<file path="config.mk">
export PLATFORM = asap7
export DESIGN_NAME = uart_tx_fifo
export DESIGN_NICKNAME = d
export VERILOG_FILES = /design/src/rtl/uart_tx_fifo.sv
export SDC_FILE = /design/constraint.sdc
export NUM_CORES = 1
export LEC_CHECK = 0
export ABC_AREA = 1
export BUFFER_PORTS_ARGS = -buffer_cell BUFx2_ASAP7_75t_R
export CAP_MARGIN = 20
export CORE_MARGIN = 1.5
export CORE_UTILIZATION = 30
export CORNER = TC
export CTS_CLUSTER_DIAMETER = 8
export DETAILED_ROUTE_END_ITERATION = 12
export GPL_ROUTABILITY_DRIVEN = 0
export PLACE_DENSITY_LB_ADDON = 0.25
export SETUP_SLACK_MARGIN = 30.0
export SLEW_MARGIN = 20
export SYNTH_ARGS = -nofsm -noshare
export SYNTH_HDL_FRONTEND = slang
export SYNTH_SLANG_ARGS = --single-unit
</file>
<file path="constraint.sdc">
# times in ps, capacitances in fF
create_clock -name clk -period 1010 [get_ports clk]
set_input_delay 101 -clock clk [delete_from_list [all_inputs] [get_ports clk]]
set_output_delay 101 -clock clk [all_outputs]
set_load 2 [all_outputs]
</file>
<file path="src/rtl/uart_tx_fifo.sv">
// -----------------------------------------------------------------------------
// uart_tx_fifo
//
// Character queue that sits between a bus peripheral (the writer) and a UART
// transmitter (the reader). It uses a register array with separate write and
// read pointers and an occupancy counter. Every output comes from registered
// state. A character written into an empty queue appears on tx_data one cycle
// later, because there is no fall-through path.
//
// Optional feature (compile-time macro UART_TX_FIFO_OVERFLOW_EN):
//   adds a sticky overflow flag that is set whenever the writer offers a
//   character while the queue is full, and an overflow_clr input that clears
//   the flag. When both happen on the same edge, the set wins.
//
// Parameters
//   DATA_BITS   width of each character (default 8)
//   DEPTH       number of entries, a power of two >= 2 (default 16)
//   LEVEL_BITS  width of the level output (default $clog2(DEPTH)+1)
//
// Ports
//   clk           sole clock, rising edge
//   resetn        asynchronous active-low reset
//   wr_data       character offered by the writer
//   wr_valid      wr_data is offered this cycle
//   wr_ready      queue can accept a character (== !full)
//   tx_data       head-of-queue character
//   tx_valid      tx_data is valid (== !empty)
//   tx_req        transmitter takes tx_data on an edge where tx_valid is high
//   level         number of occupied entries, 0..DEPTH
//   empty         level == 0
//   full          level == DEPTH
//   overflow      (macro only) sticky flag for writes dropped because full
//   overflow_clr  (macro only) clears overflow
// -----------------------------------------------------------------------------
module uart_tx_fifo #(
    parameter int DATA_BITS  = 8,
    parameter int DEPTH      = 16,
    parameter int LEVEL_BITS = $clog2(DEPTH) + 1
) (
    input  logic                  clk,
    input  logic                  resetn,
    input  logic [DATA_BITS-1:0]  wr_data,
    input  logic                  wr_valid,
    output logic                  wr_ready,
    output logic [DATA_BITS-1:0]  tx_data,
    output logic                  tx_valid,
    input  logic                  tx_req,
    output logic [LEVEL_BITS-1:0] level,
    output logic                  empty,
`ifdef UART_TX_FIFO_OVERFLOW_EN
    output logic                  full,
    output logic                  overflow,
    input  logic                  overflow_clr
`else
    output logic                  full
`endif
);

    localparam int PTR_BITS = $clog2(DEPTH);

    localparam logic [PTR_BITS-1:0]   PTR_ONE    = PTR_BITS'(1);
    localparam logic [LEVEL_BITS-1:0] LEVEL_ONE  = LEVEL_BITS'(1);
    localparam logic [LEVEL_BITS-1:0] LEVEL_FULL = LEVEL_BITS'(DEPTH);

    // -------------------------------------------------------------------------
    // State
    // -------------------------------------------------------------------------
    logic [DATA_BITS-1:0]  mem [DEPTH];
    logic [PTR_BITS-1:0]   wr_ptr;
    logic [PTR_BITS-1:0]   rd_ptr;
    logic [LEVEL_BITS-1:0] level_q;

    // Handshake qualifiers. Both depend only on registered flags, so a write
    // offered while full is dropped even when a pop frees a slot on the same
    // edge. The freed slot can be written on the next cycle.
    logic push;
    logic pop;

    assign push = wr_valid && wr_ready;
    assign pop  = tx_valid && tx_req;

    // -------------------------------------------------------------------------
    // Outputs (registered state only)
    // -------------------------------------------------------------------------
    assign level    = level_q;
    assign empty    = (level_q == '0);
    assign full     = (level_q == LEVEL_FULL);
    assign wr_ready = !full;
    assign tx_valid = !empty;
    assign tx_data  = mem[rd_ptr];

    // -------------------------------------------------------------------------
    // Storage array
    // -------------------------------------------------------------------------
    // NOTE: the array is deliberately left out of reset. Its contents are
    // never observable while empty (tx_valid low), and a resettable array
    // would cost a reset net on every storage bit.
    always_ff @(posedge clk) begin
        if (push) begin
            // NOTE: sequential state uses non-blocking assignments so every
            // register samples pre-edge values regardless of block ordering.
            mem[wr_ptr] <= wr_data;
        end
    end

    // -------------------------------------------------------------------------
    // Pointers. DEPTH is a power of two, so natural overflow of the PTR_BITS
    // wide adder gives the wrap from DEPTH-1 back to 0.
    // -------------------------------------------------------------------------
    always_ff @(posedge clk or negedge resetn) begin
        if (!resetn) begin
            wr_ptr <= '0;
        end else if (push) begin
            wr_ptr <= wr_ptr + PTR_ONE;
        end
    end

    always_ff @(posedge clk or negedge resetn) begin
        if (!resetn) begin
            rd_ptr <= '0;
        end else if (pop) begin
            rd_ptr <= rd_ptr + PTR_ONE;
        end
    end

    // -------------------------------------------------------------------------
    // Occupancy counter. pop is never true when empty, and push is never true
    // when full, so the counter cannot wrap in either direction.
    // -------------------------------------------------------------------------
    always_ff @(posedge clk or negedge resetn) begin
        if (!resetn) begin
            level_q <= '0;
        end else begin
            case ({push, pop})
                2'b10:   level_q <= level_q + LEVEL_ONE;
                2'b01:   level_q <= level_q - LEVEL_ONE;
                default: level_q <= level_q;
            endcase
        end
    end

`ifdef UART_TX_FIFO_OVERFLOW_EN
    // -------------------------------------------------------------------------
    // Sticky overflow flag. A dropped write sets the flag, and the set takes
    // priority over a clear on the same edge, so a drop is never lost.
    // -------------------------------------------------------------------------
    always_ff @(posedge clk or negedge resetn) begin
        if (!resetn) begin
            overflow <= 1'b0;
        end else if (wr_valid && full) begin
            overflow <= 1'b1;
        end else if (overflow_clr) begin
            overflow <= 1'b0;
        end
    end
`endif

endmodule

</file>
==> run metrics, run 1 <==
r2r worst-path depth=12; fraction of post-synthesis cell area in the top cell type by area=31.6%; upper clock frequency limit=1730 MHz; Period minus WS final=579 ps; reg-to-reg critical path endpoint=level[3]$_DFFE_PN0P_; largest buffer count on any clock path=2; P_leak=93.1 nW; vias after detailed routing=7652; largest voltage drop on the vdd net=2150 uV; number of H-tree levels=4; clock tree from TritonCTS=done; highest-count cells in the layout ignoring fill and taps=INVx1_ASAP7_75t_R (158), NOR2x1_ASAP7_75t_R (155), OAI21x1_ASAP7_75t_R (155), DFFHQNx1_ASAP7_75t_R (128), AOI21x1_ASAP7_75t_R (107); pin slew with the least headroom to its limit=241 ps; commonest register cell after synthesis=DFFHQNx1_ASAP7_75t_R; launching point of the worst reg2reg path=level[3]$_DFFE_PN0P_; clock-pin slew of the registers on the worst-case setup and hold paths=15 ps; area growth from synthesis to layout=7.32%; type of the tightest min-delay check=input pin to async pin; number of sinks handled by clock tree synthesis=141; standard cell area after detailed placement=121 um2; Synth area leaders=DFFHQNx1_ASAP7_75t_R (32%), OAI21x1_ASAP7_75t_R (15%), NOR2x1_ASAP7_75t_R (11%); average detailed-routed wire length per instance=2.39 um; cts-stage hold buffer count=0; final layout net count=984; worst-path cell chain=BUFx3, NOR2x1, AOI22x1, AOI21x1, OAI21x1, NAND2x1, BUFx2; unrepaired setup endpoints after global routing=no; most frequent standard cell in the layout excluding fill and tap cells=INVx1_ASAP7_75t_R; CP max stage cell=DFFASRHQNx1_ASAP7_75t_R; length of routed M3 wiring=1300 um; die span in y=22.8 um; Gate Count Post-Synth=960; number of post-CTS setup repair buffers=0; maximum number of pins on one net before global-route repair=55; fin crit share=57.3%; outcome=finished, final reports clean; wire length of the first global-routing pass=4070 um; leftover overflow at the end of global routing=0; critical setup path kind=flop to output port; sum of negative setup slack=0 ps; post-synth top area cell=DFFHQNx1_ASAP7_75t_R; Final Hold Slack=19.2 ps; slew margin rel.=24.8%; post-layout power=1.12 mW; ratio of total power to cell area=8840 nW/um2; WL M2=1210 um; delay of the slowest cell on the worst path=114 ps; mean area per synthesized cell=0.123 um2; post-detailed-placement half-perimeter wirelength=1800 um; number of placed I/O pins=29; 1st-pass router iterations=4; Port-buffer cells=28; Antenna Nets Post-Route=0; drt drc=0; CTS resizes=0; register bit total from synthesis=141; number of distinct library cell variants in the gate-level netlist after synthesis=30; post-layout util=32.5%; ratio of cells with drive above 1 in the final layout=13.7%; M4 WL=134 um; kind of capture point of the worst setup path=output port; Hold Vio Cnt, Final=0; number of diodes added for antenna fixing=0; width of the die=22.8 um; detailed router's first-iteration violation count=85; Clock Skew=5.12 ps; fraction of the yosys area taken by sequential cells=35.8%; Initial Utilization=30.2%; number of global-route vias before repair=6888; Die Outline Area=522 um2; count of standard-cell rows=73; average vias per placed instance=6.78; root buffer cell=BUFx4_ASAP7_75t_R; Setup crit start kind=flop; Core Box Area=391 um2; Clock Latency Late Sink=85 ps; DRT Wirelength=2690 um; Worst Path Required=909 ps; yosys synthesis warning count=1; final count of negative-setup-slack endpoints=0; fraction of registers with async set/reset=9.22%; number of CTS-inserted buffers=17; Worst EP arrival=478 ps; Mapped Area=118 um2; Final Slew Violations=0; summed area of non-filler cells in the final layout=127 um2; maximum fanout count along the critical path=34; register-to-register path setup slack=535 ps; GR Util All Layers=6.31%; Max-cap violations=0
## per-layer routing
metal / part of all wire (%) / global-route usage, % / vias up
M1: - / - / 3030
M2: 45 / 15.5 / 4335
M3: 48 / 12.3 / 246
M4: 5.0 / 1.55 / 41
M5: 1.8 / 1.26 / 0
M6: 0 / 0 / 0
M7: 0 / 0 / -
## registers in the layout (all words and copies together) (netlist names)
signal and cells:
rd_ptr 4, wr_ptr 4, level 5, mem 128
## worst max-delay path by stage
stage	start	to	slack [ps]	cells past startpoint
final	rd_ptr[1]$_DFFE_PN0P_	tx_data[5]	431	7
after global routing	rd_ptr[1]$_DFFE_PN0P_	tx_data[5]	408	7
after CTS	rd_ptr[1]$_DFFE_PN0P_	tx_data[5]	427	7
after detailed placement	rd_ptr[1]$_DFFE_PN0P_	tx_data[5]	519	7
after global placement	rd_ptr[1]$_DFFE_PN0P_	tx_data[5]	521	7
after floorplan	level[2]$_DFFE_PN0P_	level[3]$_DFFE_PN0P_	603	13
## area by class of cell
class / count / area [um2]
Clock buffer: 28 / 5.79
Tap cell: 146 / 4.26
Timing Repair Buffer: 36 / 2.80
Inverter: 162 / 7.17
Sequential cell: 141 / 42.3
Clock inverter: 4 / 0.350
Tie cell: 13 / 0.569
Fill cell: 1857 / 264
Multi-Input combinational cell: 599 / 63.6
## critical path: cells and delay by family (launching register included)
family	cells	cell delay, ps
buf+inv	2	97
flops	1	114
compound gates	3	75
simple gates	2	95
## per-stage QoR
step	instances	setup slack, ps
after floorplan	972	603
final	1129	431
after global placement	1097	521
after CTS	1129	427
after detailed placement	1097	519
after global routing	1129	408
## synth_stat cells, drive strengths merged (8+ instances only)
library cell,n
OAI21,155
DFFHQN,128
NAND2,78
DFFASRHQN,13
OA21,25
BUF,57
AO21,41
AND2,9
AOI21,107
NOR2,156
AOI22,11
XOR2,8
INV,162
## report_power, final
part,switching [mW],internal [mW]
clock,0.0708,0.120
sequential,0.0374,0.316
combinational,0.383,0.194
## cell families (layout without fill, tap and decap cells)
group | count (synthesis) | in the layout | share of synthesized area (%)
AO/OA/AOI/OAI | 340 | 340 | 32.6
AND/OR/NAND/NOR | 248 | 248 | 19.7
buffers and inverters | 219 | 230 | 10.4
flip-flops | 141 | 141 | 35.8
XOR/XNOR | 9 | 9 | 1.22
adder cells (fa/ha/maj) | 2 | 2 | 0.346
other | 1 | 13 | 0.0370
(Power assumes the default switching activity.)
==> inputs of run 2 (changes only) <==
- clock period: 1010 -> 610 ps (I/O delays scaled with it)
==> run 2 against run 1 <==
Net effect: critical path depth increased by 2; wire length increased by 0.15%; clock-buffer cell count decreased by 5; critical path type unchanged; hold slack got worse by 11 ps; combinational power increased by 70%; global-route usage about the same; flip-flop and latch count unchanged; cell count increased by 0.71%; sequential power increased by 65%.
==> run metrics, run 2 (synthesis gave the netlist of run 1 again) <==
M4 WL=111 um; slew margin rel.=27.1%; area taken by flip-flops and latches=42.3 um2; summed area of non-filler cells in the final layout=128 um2; largest register by flop count=mem; Final Slew Violations=0; Clock Latency Late Sink=85 ps; Setup crit start kind=flop; count of standard-cell rows=73; Seq pwr share=31.2%; DRT Wirelength=2700 um; final count of negative-setup-slack endpoints=0; die span in y=22.8 um; Critical Path Start=rd_ptr[0]$_DFFE_PN0P_; average detailed-routed wire length per instance=2.37 um; switching power total=0.823 mW; sum of negative setup slack=0 ps; wire length of the first global-routing pass=4070 um; Worst EP arrival=428 ps; critical setup path kind=flop to output port; Port-buffer cells=28; upper clock frequency limit=2050 MHz; type of the tightest min-delay check=input pin to async pin; Core Box Area=391 um2; ratio of total power to cell area=14600 nW/um2; number of sinks handled by clock tree synthesis=141; Max-cap violations=0; width of the die=22.8 um; pin slew with the least headroom to its limit=233 ps; WL M2=1150 um; drt drc=0; vias after detailed routing=7680; post-route insts no fill=1137; number of post-CTS setup repair buffers=0; Multi-input gate area=63.6 um2; Initial Utilization=30.2%; number of global-route vias before repair=6778; r2r worst-path depth=13; most frequent standard cell in the layout excluding fill and tap cells=INVx1_ASAP7_75t_R; clock-pin slew of the registers on the worst-case setup and hold paths=16 ps; largest buffer count on any clock path=2; ratio of cells with drive above 1 in the final layout=14.4%; maximum fanout count along the critical path=27; outcome=finished, final reports clean; area growth from synthesis to layout=8.06%; final layout net count=992; Clock Skew=5.61 ps; Cell Int Power=1.04 mW; average vias per placed instance=6.75; 1st-pass router iterations=3; number of CTS-inserted buffers=17; Worst Path Required=549 ps; top layer reached by signal wires=M5; length of routed M3 wiring=1390 um; sw frac=44.2%; leftover overflow at the end of global routing=0; root buffer cell=BUFx4_ASAP7_75t_R; Antenna Nets Post-Route=0; standard cell area after detailed placement=121 um2; fin crit share=80.1%; part of the total power dissipated in combinational logic=52.5%; number of diodes added for antenna fixing=0; Final Hold Slack=8.57 ps; launching point of the worst reg2reg path=level[3]$_DFFE_PN0P_; Period minus WS final=489 ps; flip-flop count of the largest register after layout=128; P_leak=94.4 nW; detailed router's first-iteration violation count=75; unrepaired setup endpoints after global routing=no; share of power burned in the clock network=16.3%; number of H-tree levels=4; number of placed instances, taps included=1101; highest-count cells in the layout ignoring fill and taps=INVx1_ASAP7_75t_R (158), NOR2x1_ASAP7_75t_R (155), OAI21x1_ASAP7_75t_R (155), DFFHQNx1_ASAP7_75t_R (128), AOI21x1_ASAP7_75t_R (107); number of placed I/O pins=29; maximum number of pins on one net before global-route repair=56; largest voltage drop on the vdd net=3230 uV; Hold Vio Cnt, Final=0; GR Util All Layers=6.31%; kind of capture point of the worst setup path=output port; post-detailed-placement half-perimeter wirelength=1830 um; clock tree from TritonCTS=done; Die Outline Area=522 um2; fillers=1835
run 2: power groups by stage:
| stage | clock (mW) | combinational (mW) | sequential [mW] |
|---|---|---|---|
| after global placement | 0 | 0.972 | 0.592 |
| final | 0.303 | 0.979 | 0.582 |
| after CTS | 0.307 | 0.976 | 0.582 |
| after detailed placement | 0 | 0.974 | 0.593 |
| after global routing | 0.316 | 1.03 | 0.588 |
| after floorplan | 0 | 0.873 | 0.578 |
run 2: routing by layer:
metal | global-route usage [%] | vias up
M3 | 13.2 | 237
M5 | 1.32 | 0
M1 | - | 3045
M6 | 0 | 0
M7 | 0 | -
M4 | 1.32 | 46
M2 | 14.6 | 4352
run 2: final timing paths:
check | to | slack, ps
min | level[0]$_DFFE_PN0P_ | 9
max reg2reg | level[3]$_DFFE_PN0P_ | 165
max in group asynchronous | rd_ptr[2]$_DFFE_PN0P_ | 573
max | tx_data[4] | 121
min in group clk | level[3]$_DFFE_PN0P_ | 15
min reg2reg | mem[12][4]$_DFFE_PP_ | 60
run 2: area by class of cell:
| cell class | instances | share of cell area (%) |
|---|---|---|
| clock buffer | 23 | 3.97 |
| clock inverter | 9 | 0.628 |
| inverter | 162 | 5.62 |
| multi-input combinational | 599 | 49.8 |
| sequential | 141 | 33.1 |
| tap | 146 | 3.33 |
| tie | 13 | 0.445 |
| timing repair buffer | 44 | 3.08 |
run 2: stage by stage:
stage | power, mW | utilization [%] | worst slack (ps)
global route | 1.94 | 32.7 | 97.7
floorplan | 1.45 | - | 203
CTS | 1.87 | 32.5 | 52.3
finish | 1.86 | 32.7 | 121
global placement | 1.56 | 31.0 | 148
detailed placement | 1.57 | 31.0 | 146
run 2: critical path, cell delays in order (launching register included):
cell and delay (ps):
DFFASRHQNx1_ASAP7_75t_R 65, BUFx3_ASAP7_75t_R 30, BUFx16f_ASAP7_75t_R 26, BUFx16f_ASAP7_75t_R 31, NOR2x1_ASAP7_75t_R 65, AOI22x1_ASAP7_75t_R 33
AOI21x1_ASAP7_75t_R 18, OAI21x1_ASAP7_75t_R 16, NAND2x1_ASAP7_75t_R 22, BUFx2_ASAP7_75t_R 25
run 2: repair_timing:
action | in CTS | in global routing
hold buffers | 2 | 0
resized for setup | 0 | 0
hold endpoints to repair | 13 | 0
==> inputs of run 3 (changes only) <==
- clock period: 610 -> 408 ps (I/O delays scaled with it)
==> run 3 against run 2 <==
Net effect: total power grew 59%; critical endpoint is now tx_data[3]; clock-buffer cell count shrank 2; utilization grew 1.7 points; wire length grew 0.82%; sequential power grew 47%; critical path type unchanged; highest routed layer unchanged; largest power group unchanged; combinational power grew 68%.
==> run metrics, run 3 (synthesis gave the netlist of run 1 again) <==
area growth from synthesis to layout=13.7%; Final Hold Slack=3.06 ps; Hold Vio Cnt, Final=0; number of global-route vias before repair=7129; Worst Hold Depth=3; leftover overflow at the end of global routing=0; slew margin rel.=58.8%; count of standard-cell rows=73; M4 WL=122 um; Setup crit start kind=flop; final count of negative-setup-slack endpoints=0; Period minus WS final=394 ps; DRT Wirelength=2720 um; number of placed I/O pins=29; ratio of total power to cell area=22000 nW/um2; unrepaired setup endpoints after global routing=yes; Worst EP arrival=353 ps; number of H-tree levels=4; Antenna Nets Post-Route=0; sum of negative setup slack=0 ps; maximum fanout count along the critical path=46; number of diodes added for antenna fixing=0; flip-flop count of the largest register after layout=128; most frequent standard cell in the layout excluding fill and tap cells=OAI21x1_ASAP7_75t_R; Min-Delay Startpoint=wr_data[5]; highest-count cells in the layout ignoring fill and taps=OAI21x1_ASAP7_75t_R (155), INVx1_ASAP7_75t_R (153), NOR2x1_ASAP7_75t_R (153), DFFHQNx1_ASAP7_75t_R (128), AOI21x1_ASAP7_75t_R (107); die span in y=22.8 um; average detailed-routed wire length per instance=2.31 um; Initial Utilization=30.2%; drt drc=0; ratio of cells with drive above 1 in the final layout=19.1%; P_leak=104 nW; launching point of the worst reg2reg path=level[2]$_DFFE_PN0P_; upper clock frequency limit=2540 MHz; post-detailed-placement half-perimeter wirelength=1760 um; Port-buffer cells=28; 1st-pass router iterations=3; GR Util All Layers=6.43%; Core Box Area=391 um2; kind of capture point of the worst setup path=output port; final setup slack of the worst path=14.0 ps; Clock Skew=5.60 ps; vias after detailed routing=7920; maximum number of pins on one net before global-route repair=47; clock-pin slew of the registers on the worst-case setup and hold paths=18 ps; largest buffer count on any clock path=2; type of the tightest min-delay check=input pin to flop; critical setup path kind=flop to output port; number of sinks handled by clock tree synthesis=141; setup slack after placement=31.5 ps; register-to-register path setup slack=46 ps; WL M2=1180 um; reg-to-reg critical path endpoint=level[3]$_DFFE_PN0P_; Clock Latency Late Sink=86 ps; clock tree from TritonCTS=done; number of CTS-inserted buffers=17; r2r worst-path depth=12; largest voltage drop on the vdd net=5510 uV; Max-cap violations=0; root buffer cell=BUFx4_ASAP7_75t_R; hold path endpoint=mem[7][5]$_DFFE_PP_; Die Outline Area=522 um2; wire length of the first global-routing pass=4140 um; fin crit share=96.6%; width of the die=22.8 um; largest register by flop count=mem; final layout net count=1035; pin slew with the least headroom to its limit=132 ps; detailed router's first-iteration violation count=76; Worst Path Required=367 ps; Final Slew Violations=0; length of routed M3 wiring=1360 um; outcome=finished, final reports clean; average vias per placed instance=6.71
run 3: changes by cell type in the layout (fill, tap and decap cells not counted), moves of 2 or more:
cell and change:
INVx5_ASAP7_75t_R +3, NAND2x2_ASAP7_75t_R +4, BUFx3_ASAP7_75t_R +16, BUFx12f_ASAP7_75t_R +6, INVx2_ASAP7_75t_R +2, BUFx6f_ASAP7_75t_R +19
NOR2x2_ASAP7_75t_R +4, NAND2x1_ASAP7_75t_R -4, INVx3_ASAP7_75t_R -2, INVx4_ASAP7_75t_R +2, INVx1_ASAP7_75t_R -5, NOR2x1_ASAP7_75t_R -2
run 3: worst max path at each step:
stage,startpoint,end,slack (ps)
after global placement,level[2]$_DFFE_PN0P_,level[3]$_DFFE_PN0P_,33
final,rd_ptr[1]$_DFFE_PN0P_,tx_data[3],14
after CTS,rd_ptr[0]$_DFFE_PN0P_,tx_data[6],18
after floorplan,level[2]$_DFFE_PN0P_,level[3]$_DFFE_PN0P_,19
after detailed placement,level[2]$_DFFE_PN0P_,level[3]$_DFFE_PN0P_,32
after global routing,rd_ptr[1]$_DFFE_PN0P_,tx_data[3],1
run 3: power breakdown:
part | internal, mW | switching [mW]
clock | 0.270 | 0.192
sequential | 0.781 | 0.0744
combinational | 0.616 | 1.02
run 3: routing by layer:
metal	vias up	global-route usage (%)	part of all wire (%)
M1	3133	-	-
M2	4500	15.3	43
M3	239	13.0	50
M4	48	1.29	4.5
M5	0	1.64	2.1
M6	0	0	0
M7	-	0	0
run 3: cell type report:
type                    count  area (um2)
fillers                  1876         256
multi-input cells         601        64.3
flip-flops and latches    141        42.3
repair buffers             85        9.43
inverters                 162        7.35
clock buffers              21        4.88
well taps                 146        4.26
clock inverters            11        1.30
tie cells                  13       0.569
run 3: critical path: stages, from the launching register on:
cell,delay [ps]
DFFASRHQNx1_ASAP7_75t_R,62
BUFx6f_ASAP7_75t_R,24
BUFx16f_ASAP7_75t_R,22
OA21x2_ASAP7_75t_R,40
OAI21x1_ASAP7_75t_R,9
AOI21x1_ASAP7_75t_R,16
OAI21x1_ASAP7_75t_R,21
NAND2x1_ASAP7_75t_R,16
BUFx3_ASAP7_75t_R,23
run 3: metrics by stage:
stage | std cells | area (um2) | util [%] | total power, mW
after floorplan | 972 | 119 | - | 2.17
after global placement | 1113 | 122 | 31.3 | 2.35
after detailed placement | 1113 | 122 | 31.3 | 2.36
after CTS | 1176 | 134 | 34.2 | 2.96
after global routing | 1180 | 134 | 34.4 | 3.07
final | 1180 | 134 | 34.4 | 2.95
run 3: timing repair:
item,CTS,global route
endpoints found under the hold margin,45,1
hold buffers,10,1
setup buffers,12,3
pin swaps,32,14
gates cloned,9,0
endpoints found under the setup margin,8,27
resized for setup,63,11
